`config.mk`:
```
export PLATFORM = asap7
export DESIGN_NAME = spike_window_classifier
export DESIGN_NICKNAME = d
export VERILOG_FILES = /design/src/rtl/snn_cls_pkg.sv /design/src/rtl/spike_counter.sv /design/src/rtl/spike_window_classifier.sv
export SDC_FILE = /design/constraint.sdc
export NUM_CORES = 1
export LEC_CHECK = 0
export CORE_ASPECT_RATIO = 1.25
export CORE_MARGIN = 1
export CORE_UTILIZATION = 29
export CORNER = TC
export DETAILED_ROUTE_END_ITERATION = 6
export DONT_BUFFER_PORTS = 1
export GPL_TIMING_DRIVEN = 0
export HOLD_SLACK_MARGIN = 15.0
export PLACE_DENSITY_LB_ADDON = 0.15
export SLEW_MARGIN = 15
export SYNTH_ARGS = -nofsm -noshare
export SYNTH_HDL_FRONTEND = slang
export SYNTH_SLANG_ARGS = --single-unit
```
`constraint.sdc`:
```
# times in ps, capacitances in fF
create_clock -name clk -period 440 [get_ports clk]
set_input_delay 88 -clock clk [delete_from_list [all_inputs] [get_ports clk]]
set_output_delay 88 -clock clk [all_outputs]
set_load 5 [all_outputs]
```
`src/rtl/snn_cls_pkg.sv`:
```
// Shared types and default sizing for the spike-window classifier.
// Optional tie flag output on the top is enabled by defining SPK_TIE_FLAG_EN.
package snn_cls_pkg;

   typedef enum logic [1:0] {
      ST_IDLE   = 2'd0,
      ST_SETTLE = 2'd1,
      ST_COUNT  = 2'd2,
      ST_REPORT = 2'd3
   } cls_state_e;

   localparam int WINDOW_DEF = 15;
   localparam int SETTLE_DEF = 2;
   localparam int CNT_W_DEF  = 8;

   // Phase counter must cover the longest phase (WINDOW up to 255).
   localparam int PHASE_W = 8;

endpackage

```
`src/rtl/spike_counter.sv`:
```
// One saturating spike counter: synchronous clear wins over increment,
// and the value sticks at all-ones instead of wrapping.
module spike_counter
   import snn_cls_pkg::*;
#(
   parameter int CNT_W = CNT_W_DEF
) (
   input  logic             clk_i,
   input  logic             reset_ni,
   input  logic             clr_i,
   input  logic             inc_i,
   output logic [CNT_W-1:0] cnt_o
);

   localparam logic [CNT_W-1:0] CNT_MAX = '1;

   logic [CNT_W-1:0] cnt_d;
   logic [CNT_W-1:0] cnt_q;

   always_comb begin
      cnt_d = cnt_q;
      if (clr_i) begin
         cnt_d = '0;
      end else if (inc_i && (cnt_q != CNT_MAX)) begin
         cnt_d = cnt_q + 1'b1;
      end
   end

   always_ff @(posedge clk_i or negedge reset_ni) begin
      if (!reset_ni) begin
         cnt_q <= '0;
      end else begin
         cnt_q <= cnt_d;
      end
   end

   assign cnt_o = cnt_q;

endmodule

```
`src/rtl/spike_window_classifier.sv`:
```
// Drives a spiking network through settle/count windows and reports which of
// output neurons 0 and 1 fired more. Define SPK_TIE_FLAG_EN to add res_tie.
//
// Result handshake: res_valid rises on REPORT entry and holds, together with
// res_label/res_cnt, until a cycle where res_valid && res_ready; the result is
// consumed on that rising edge and res_valid drops on the following cycle.
module spike_window_classifier
   import snn_cls_pkg::*;
#(
   parameter int N_OUT  = 2,
   parameter int WINDOW = WINDOW_DEF,
   parameter int SETTLE = SETTLE_DEF,
   parameter int CNT_W  = CNT_W_DEF
) (
   input  logic                   clk,
   input  logic                   reset_n,
   input  logic                   run,
   input  logic [N_OUT-1:0]       spk_in,
   output logic                   net_reset,
   output logic                   example_req,
   output logic                   res_valid,
   input  logic                   res_ready,
   output logic                   res_label,
   output logic [N_OUT*CNT_W-1:0] res_cnt,
`ifdef SPK_TIE_FLAG_EN
   output logic                   res_tie,
`endif
   output cls_state_e             dbg_state
);

   localparam logic [PHASE_W-1:0] SETTLE_LAST = PHASE_W'(SETTLE - 1);
   localparam logic [PHASE_W-1:0] WINDOW_LAST = PHASE_W'(WINDOW - 1);

   cls_state_e         state_q;
   logic [PHASE_W-1:0] phase_q;
   logic               net_reset_q;
   logic               example_req_q;
   logic               res_valid_q;

   logic               cnt_clr;
   logic               cnt_en;
   logic [CNT_W-1:0]   cnt0;
   logic [CNT_W-1:0]   cnt1;

   always_ff @(posedge clk or negedge reset_n) begin
      if (!reset_n) begin
         state_q       <= ST_IDLE;
         phase_q       <= '0;
         net_reset_q   <= 1'b1;
         example_req_q <= 1'b0;
         res_valid_q   <= 1'b0;
      end else begin
         example_req_q <= 1'b0;
         case (state_q)
            ST_IDLE: begin
               net_reset_q <= 1'b1;
               if (run) begin
                  state_q       <= ST_SETTLE;
                  phase_q       <= '0;
                  example_req_q <= 1'b1;
               end
            end
            ST_SETTLE: begin
               if (phase_q == SETTLE_LAST) begin
                  state_q     <= ST_COUNT;
                  phase_q     <= '0;
                  net_reset_q <= 1'b0;
               end else begin
                  phase_q <= phase_q + 1'b1;
               end
            end
            ST_COUNT: begin
               if (phase_q == WINDOW_LAST) begin
                  state_q     <= ST_REPORT;
                  phase_q     <= '0;
                  net_reset_q <= 1'b1;
                  res_valid_q <= 1'b1;
               end else begin
                  phase_q <= phase_q + 1'b1;
               end
            end
            ST_REPORT: begin
               // run is only looked at here, so dropping it mid-example
               // lets the current example finish.
               if (res_valid_q && res_ready) begin
                  res_valid_q <= 1'b0;
                  phase_q     <= '0;
                  if (run) begin
                     state_q       <= ST_SETTLE;
                     example_req_q <= 1'b1;
                  end else begin
                     state_q <= ST_IDLE;
                  end
               end
            end
            default: begin
               state_q     <= ST_IDLE;
               phase_q     <= '0;
               net_reset_q <= 1'b1;
               res_valid_q <= 1'b0;
            end
         endcase
      end
   end

   assign cnt_clr = (state_q == ST_SETTLE) && (phase_q == '0);
   assign cnt_en  = (state_q == ST_COUNT);

   for (genvar i = 0; i < N_OUT; i++) begin : g_cnt
      spike_counter #(
         .CNT_W(CNT_W)
      ) u_cnt (
         .clk_i   (clk),
         .reset_ni(reset_n),
         .clr_i   (cnt_clr),
         .inc_i   (cnt_en & spk_in[i]),
         .cnt_o   (res_cnt[CNT_W*i +: CNT_W])
      );
   end

   // Counters are frozen outside COUNT, so the gated compare is stable in REPORT.
   assign cnt0 = res_cnt[CNT_W-1:0];
   assign cnt1 = res_cnt[2*CNT_W-1:CNT_W];

   assign res_label   = res_valid_q & (cnt0 < cnt1);
`ifdef SPK_TIE_FLAG_EN
   assign res_tie     = res_valid_q & (cnt0 == cnt1);
`endif
   assign net_reset   = net_reset_q;
   assign example_req = example_req_q;
   assign res_valid   = res_valid_q;
   assign dbg_state   = state_q;

endmodule

```
==> results.yml, run 1 <==
floorplanning:
  coreArea_sq_um: 89.8
  fp.dieH_um: 12.7
  die_area_sq_um: 135
  initial_core_util_pct: 29.8
  die_w_um: 10.6
  rows: 39
  io_pins: 28
synthesis:
  seq_area_frac_synth_pct: 41.1
  yosysTopAreaCell: "DFFASRHQNx1"
  synth_cell_types: 32
  ys_seq_elements: 29
  ys_top_cells_by_area: "DFFASRHQNx1 (41%), XNOR2x2 (5.4%), INVx1 (5.2%)"
  synth_warnings: 1
  synth.avg_cell_area_sq_um: 0.132
  syn_inst: 203
  syn_area_sq_um: 26.8
  yosysTopAreaCellShare_pct: 41.1
worst_setup_path:
  start_kind: "flop"
  required_ps: 352
  reg2reg_depth: 5
  crit_path_top_delay_cell: "DFFASRHQNx1"
  critPathMaxStageDelay_ps: 88
  crit_family: "flip-flops"
  cp_cell_sequence: "INVx1 > NAND2x1 > MAJx2 > OA211x2 > OA21x2"
  crit_buf_inv: 1
  path_class: "flop to primary output"
  cp-end-kind: "primary output"
  path_depth: 5
  worstPathArrival_ps: 300
  critPathMaxFanout: 6
power:
  power_density_mw_per_mm2: 11800
  p_leak_nw: 21.6
  ir_drop_uv: 2380
worst_hold_path:
  holdPathStages: 2
  hold_class: "input pin to flop"
timing:
  finalMaxSlewViolations: 0
  setup_viol: 0
  rsz0062_at_grt: "no"
  relSlewSlack_pct: 57.1
  worst_clock_skew_ps: 4.56
  hold_viol_final: 0
  min_period_over_period_pct: 88.1
  worst_slew_pin_slew_ps: 137
  finalWorstSetupSlack_ps: 52.4
  setup_tns_ps: 0
  min_period_ps: 388
  max_freq_mhz: 2580
finish:
  fin_nets: 245
  antenna-diode-count: 0
  seq_area_sq_um: 11.0
  fin_util_pct: 34.8
  stdcell_count: 318
  drive_gt1_share_pct: 27.9
  area_growth_pct: 16.8
  fillerInstances: 459
  multi_input_area_sq_um: 13.7
cts:
  clkTransAtPathRegs_ps: 31
  cts_buffer_depth: 2
  cts.repair.resized: 0
  cts_tree: "done"
  cts_htree_levels: 2
  clk_latency_ps: 50
  numCtsBuffers: 5
  cts.sinks: 29
  root_buffer: "BUFx2"
route:
  drc_errors: 0
  firstDrtPassIters: 3
  post_drt_wl_per_cell_um: 1.85
  viasPerCell: 6.07
  drt_wl_total_um: 589
  final_antenna_net_count: 0
  vias: 1931
  dr.first_iter.drc_count: 34
placement:
  place_congestion: 0.536
  placedCellCount: 309
  place_ws_ps: 113
  io_buffer_count: 0
  dp_hpwl_um: 435
grt:
  use_m3_pct: 11.4
  use_m2_pct: 10.6
  grt_pass1_vias: 1814
  track_usage_pct: 5.42
  grt_pass1_wl_um: 919
  grt_max_degree: 30
  grt_busiest_layer: "M3"
  grt-ovfl-total: 0
  grtUsagem4_pct: 2.72
status:
  status: "complete, no violations"
run:
  maxCapViolations: 0
## cell type report
type	count	area share (%)
inverter	34	4.85
tie	29	4.06
clock buffer	8	2.94
multi-input combinational	133	44.0
sequential	29	35.2
buffer	6	1.45
timing repair buffer	1	0.233
tap	78	7.28
## metal layers
metal | wire [um] | part of all wire (%)
M7 | 0 | 0
M3 | 299 | 51
M6 | 0 | 0
M4 | 56 | 9.5
M5 | 19 | 3.2
M2 | 213 | 36
## registers in the layout, indices dropped and copies added, names as in the netlist
signal             cells
dbg_state              2
example_req            1
g_cnt.u_cnt.cnt_o     16
net_reset              1
phase_q                8
res_valid              1
## final timing paths
check | startpoint | endpoint | slack [ps]
setup / recovery | g_cnt[0].u_cnt.cnt_o[6]$_DFFE_PN0P_ | res_label | 52
hold / removal | run | example_req$_DFF_PN0_ | 32
setup reg to reg | g_cnt[1].u_cnt.cnt_o[0]$_DFFE_PN0P_ | g_cnt[1].u_cnt.cnt_o[5]$_DFFE_PN0P_ | 133
hold reg to reg | net_reset$_DFFE_PN1P_ | net_reset$_DFFE_PN1P_ | 73
max in group asynchronous | reset_n | net_reset$_DFFE_PN1P_ | 317
min in group asynchronous | reset_n | g_cnt[0].u_cnt.cnt_o[3]$_DFFE_PN0P_ | 56
## cells in the mapped netlist
cell / instances
OR4x2: 1
OAI21x1: 2
BUFx2: 5
INVx1: 32
OAI22x1: 1
AND4x2: 2
MAJx2: 2
OA211x2: 6
NAND3x1: 1
AND4x1: 9
NOR2x1: 8
AND3x1: 13
AND5x1: 2
OR5x1: 3
NAND2x2: 1
AOI22x1: 2
BUFx3: 1
OA21x2: 13
XNOR2x2: 9
AO221x1: 1
AND2x2: 11
AOI21x1: 2
OR2x2: 5
AO32x1: 1
AO21x1: 14
OR4x1: 4
INVx2: 2
OR3x1: 9
NAND2x1: 10
DFFASRHQNx1: 29
NOR3x1: 1
TIEHIx1: 1
## where the power goes
group,switching (mW),internal [mW],leakage [nW]
clock,0.0280,0.0361,1.13
sequential,0.0258,0.0913,4.69
combinational,0.109,0.0773,15.8
## logic make-up (layout without fill, tap and decap cells)
logic type | count (synthesis) | in the layout | share of synthesized area, %
flops | 29 | 29 | 41.1
xor+xnor | 9 | 9 | 5.40
buf+inv | 40 | 49 | 7.36
simple gates | 80 | 80 | 28.5
fa+ha+maj | 2 | 2 | 0.981
other cells | 1 | 29 | 0.163
compound gates | 42 | 42 | 16.5
## cells in the final DEF (no fill, tap or decap)
cell and n:
AO21x1 14, INVx2 2, NOR2x1 8, AOI21x1 2
OA21x2 13, BUFx3 1, DFFASRHQNx1 29, BUFx10 1
OR2x2 5, XNOR2x2 9, OAI22x1 1, AOI22x1 2
OR4x2 1, OA211x2 6, AND3x1 13, AO221x1 1
OR5x1 3, AND5x1 2, INVx1 32, AND4x1 9
AND4x2 2, NAND2x2 1, AND2x2 11, BUFx2 11
NAND3x1 1, NAND2x1 10, OR3x1 9, MAJx2 2
OR4x1 4, BUFx8 2, NOR3x1 1, OAI21x1 2
AO32x1 1, TIEHIx1 29
## stage by stage
step | hold slack, ps | area [sq um] | power, mW
2_1_floorplan | 61.3 | 28.0 | 0.285
3_3_place_gp | 67.8 | 30.3 | 0.305
3_5_place_dp | 67.7 | 30.3 | 0.305
4_1_cts | 30.9 | 31.2 | 0.370
5_1_grt | 28.0 | 31.2 | 0.383
6_report | 32.3 | 31.2 | 0.367
## worst reg2reg max path, stage delays in order, from the launching register on
cell and delay [ps]:
DFFASRHQNx1 83, OR5x1 69, OR4x2 62, NAND2x2 24, AO32x1 32, OA21x2 21
## what timing repair did
action / in CTS / in global routing
setup buffers: 0 / 0
hold buffers: 1 / 0
endpoints found under the hold margin: 29 / 0
(Power assumes the default switching activity.)
==> run 2: changes to the inputs <==
Settings changed: CORE_UTILIZATION 29 to 67.
==> results.yml, run 2 (synthesis results as in run 1) <==
finish:
  largest_register_ffs: 16
  mostFrequentLayoutCell: "INVx1"
  drive_gt1_share_pct: 27.6
  area_growth_pct: 12.6
  most-common-layout-cells: "INVx1 (32), DFFASRHQNx1 (29), TIEHIx1 (29)"
  stdcell_count: 289
  fillerInstances: 174
  final_area_sq_um: 30.1
  fin_nets: 245
  antenna-diode-count: 0
cts:
  cts_htree_levels: 2
  cts.repair.resized: 0
  clk_latency_ps: 49
  cts.sinks: 29
  clkTransAtPathRegs_ps: 27
  cts_tree: "done"
  root_buffer: "BUFx2"
  numCtsBuffers: 5
  cts_buffer_depth: 2
status:
  status: "complete, no violations"
route:
  wl_m3_um: 289
  dr.first_iter.drc_count: 18
  firstDrtPassIters: 3
  wl_m2_um: 144
  final_antenna_net_count: 0
  drt_wl_total_um: 519
  top_layer: "M5"
  vias: 2041
  drc_errors: 0
  route.m4.wl_um: 68
  viasPerCell: 7.06
  post_drt_wl_per_cell_um: 1.80
timing:
  setup_tns_ps: 0
  finalMaxSlewViolations: 0
  min_period_over_period_pct: 86.6
  hold_viol_final: 0
  worst_slew_pin_slew_ps: 130
  finalWorstSetupSlack_ps: 59.0
  worst_clock_skew_ps: 4.33
  relSlewSlack_pct: 59.4
  setup_viol: 0
  max_freq_mhz: 2620
  rsz0062_at_grt: "no"
  min_period_ps: 381
grt:
  grt_max_degree: 30
  track_usage_pct: 9.36
  grt-ovfl-total: 0
  grt_pass1_vias: 1881
  grt_pass1_wl_um: 844
placement:
  io_buffer_count: 0
  place_congestion: 0.528
  place_ws_ps: 117
  dp_hpwl_um: 393
  postPlaceCellArea_sq_um: 29.4
  placedCellCount: 281
run:
  maxCapViolations: 0
worst_setup_path:
  critPathMaxFanout: 6
  worstPathArrival_ps: 293
  path_class: "flop to primary output"
  required_ps: 352
  cp-end-kind: "primary output"
  start_kind: "flop"
power:
  ir_drop_uv: 7630
  power_density_mw_per_mm2: 11600
  p_leak_nw: 21.2
  total_power_uw: 350
floorplanning:
  die_area_sq_um: 69.4
  coreArea_sq_um: 37.9
  fp.dieH_um: 9.07
  die_w_um: 7.65
  io_pins: 28
  rows: 25
  initial_core_util_pct: 70.6
worst_hold_path:
  hold_class: "input pin to flop"
## run 2: cell count changes in the layout (fill, tap and decap cells not counted)
cell	before	now
BUFx10	1	0
BUFx2	11	12
BUFx8	2	1
## run 2: power by group
group,total (mW),leakage [nW],switching (mW),internal (mW)
clock network,0.0466,0.648,0.0252,0.0213
logic,0.187,15.8,0.110,0.0773
registers,0.116,4.69,0.0250,0.0914
total,0.350,21.2,0.160,0.190
## run 2: metal layers
layer  global-route usage (%)  vias up
M1                          -      737
M7                          0        -
M4                       3.58       19
M3                       21.9      170
M2                       17.2     1115
M5                       2.23        0
M6                          0        0
## run 2: metrics by stage
stage / hold slack (ps) / util (%)
after CTS: 34.3 / 79.5
final: 34.7 / 79.5
after floorplan: 61.3 / -
after global routing: 32.1 / 79.5
after global placement: 65.6 / 77.7
after detailed placement: 66.7 / 77.7
## run 2: critical path, cell delays in order, from the launching register on
cell and delay (ps):
DFFASRHQNx1 85, INVx1 48, NAND2x1 17, MAJx2 29, OA211x2 37, OA21x2 27
## run 2: repair_timing
| action | 4_1_cts | 5_1_grt |
|---|---|---|
| setup buffers | 0 | 0 |
| hold endpoints to repair | 29 | 0 |
| hold buffers | 1 | 0 |
## run 2: final cells by class
| cell class | instances | area [sq um] | share of cell area (%) |
|---|---|---|---|
| clock buffers | 7 | 0.612 | 2.03 |
| repair buffers | 1 | 0.0729 | 0.242 |
| plain buffers | 6 | 0.452 | 1.50 |
| multi-input cells | 133 | 13.7 | 45.6 |
| flip-flops and latches | 29 | 11.0 | 36.5 |
| tie cells | 29 | 1.27 | 4.21 |
| inverters | 34 | 1.52 | 5.03 |
| well taps | 50 | 1.46 | 4.84 |
## run 2: final timing paths
check | endpoint | slack [ps] | depth (start not counted) | from
worst max-delay path | res_label | 59 | 5 | g_cnt[0].u_cnt.cnt_o[6]$_DFFE_PN0P_
worst min-delay path | example_req$_DFF_PN0_ | 35 | 2 | run
worst max register to register | g_cnt[1].u_cnt.cnt_o[0]$_DFFE_PN0P_ | 133 | 5 | g_cnt[1].u_cnt.cnt_o[3]$_DFFE_PN0P_
worst min register to register | example_req$_DFF_PN0_ | 74 | 2 | res_valid$_DFFE_PN0P_
max in group asynchronous | net_reset$_DFFE_PN1P_ | 321 | 1 | reset_n
min in group asynchronous | phase_q[0]$_DFFE_PN0P_ | 59 | 1 | reset_n
==> run 3: changes to the inputs <==
Settings changed: CORE_MARGIN 1 to 1.5.
==> results.yml, run 3 (synthesis results as in run 1) <==
status:
  status: "complete, no violations"
timing:
  hold_viol_final: 0
  worst_clock_skew_ps: 4.19
  min_period_ps: 381
  worst_slew_pin_slew_ps: 131
  rsz0062_at_grt: "no"
  setup_viol: 0
  finalWorstSetupSlack_ps: 59.1
  min_period_over_period_pct: 86.6
  max_freq_mhz: 2630
  setup_tns_ps: 0
  finalMaxSlewViolations: 0
  relSlewSlack_pct: 59.1
finish:
  drive_gt1_share_pct: 27.6
  mostFrequentLayoutCell: "INVx1"
  area_growth_pct: 12.6
  stdcell_count: 289
  antenna-diode-count: 0
  most-common-layout-cells: "INVx1 (32), DFFASRHQNx1 (29), TIEHIx1 (29)"
  largest_register_ffs: 16
  fin_nets: 245
  fillerInstances: 168
placement:
  placedCellCount: 281
  place_ws_ps: 117
  dp_hpwl_um: 421
  io_buffer_count: 0
  place_congestion: 0.511
cts:
  cts.sinks: 29
  root_buffer: "BUFx2"
  cts_htree_levels: 2
  cts_tree: "done"
  cts.repair.resized: 0
  clkTransAtPathRegs_ps: 28
  clk_latency_ps: 49
  postCtsSetupBuffers: 0
  cts_buffer_depth: 2
  numCtsBuffers: 5
  holdBufCountCts: 1
floorplanning:
  fp.dieH_um: 10.1
  die_w_um: 8.65
  io_pins: 28
  rows: 25
  coreArea_sq_um: 37.9
  initial_core_util_pct: 70.6
  die_area_sq_um: 87.1
route:
  post_drt_wl_per_cell_um: 1.89
  firstDrtPassIters: 4
  drt_wl_total_um: 547
  viasPerCell: 6.91
  final_antenna_net_count: 0
  wl_m3_um: 307
  top_layer: "M5"
  route.m4.wl_um: 65
  drc_errors: 0
  dr.first_iter.drc_count: 51
  vias: 1997
  wl_m2_um: 148
worst_setup_path:
  cp-end-kind: "primary output"
  worstPathArrival_ps: 293
  required_ps: 352
  start_kind: "flop"
  critPathMaxFanout: 6
  path_class: "flop to primary output"
grt:
  track_usage_pct: 7.92
  grt_pass1_vias: 1890
  grt_pass1_wl_um: 889
  grt-ovfl-total: 0
  grt_max_degree: 30
power:
  power_density_mw_per_mm2: 11700
  total_power_uw: 352
  ir_drop_uv: 7260
  p_leak_nw: 21.2
worst_hold_path:
  hold_class: "input pin to flop"
run:
  maxCapViolations: 0
run 3: cell counts in the layout (fill, tap and decap cells not counted):
No cell type changed its count.
run 3: critical path: stages, from the launching register on:
cell and delay (ps):
DFFASRHQNx1 85, INVx1 47, NAND2x1 17, MAJx2 30, OA211x2 37, OA21x2 27
run 3: through the flow:
step                      util, %  hold WS, ps  area (sq um)
final                        79.5         32.9          30.1
after global routing         79.5         28.6          30.1
after CTS                    79.5         32.1          30.1
after detailed placement     77.7         66.3          29.4
after global placement       77.7         65.3          29.4
after floorplan                 -         61.3          28.0
run 3: layer usage:
metal | up-vias | GRT usage, %
M1 | 737 | -
M2 | 1074 | 13.3
M3 | 159 | 18.6
M4 | 27 | 3.53
M5 | 0 | 2.58
M6 | 0 | 0
M7 | - | 0
run 3: layout make-up:
cell class	instances	area [sq um]	area share, %
multi-input cells	133	13.7	45.6
flip-flops and latches	29	11.0	36.5
inverters	34	1.52	5.03
well taps	50	1.46	4.84
tie cells	29	1.27	4.21
clock buffers	7	0.612	2.03
plain buffers	6	0.452	1.50
repair buffers	1	0.0729	0.242
run 3: worst paths after layout:
kind / startpoint / to / slack, ps / cells after the start
setup / recovery: g_cnt[0].u_cnt.cnt_o[6]$_DFFE_PN0P_ / res_label / 59 / 5
hold / removal: run / example_req$_DFF_PN0_ / 33 / 2
max in group asynchronous: reset_n / net_reset$_DFFE_PN1P_ / 321 / 1
hold reg to reg: net_reset$_DFFE_PN1P_ / net_reset$_DFFE_PN1P_ / 73 / 2
min in group asynchronous: reset_n / dbg_state[1]$_DFFE_PN0P_ / 57 / 1
setup reg to reg: g_cnt[1].u_cnt.cnt_o[3]$_DFFE_PN0P_ / g_cnt[1].u_cnt.cnt_o[5]$_DFFE_PN0P_ / 133 / 5
run 3: power breakdown:
part	switching (mW)	internal [mW]	total [mW]
sequential	0.0252	0.0914	0.117
clock	0.0256	0.0213	0.0469
combinational	0.111	0.0773	0.188
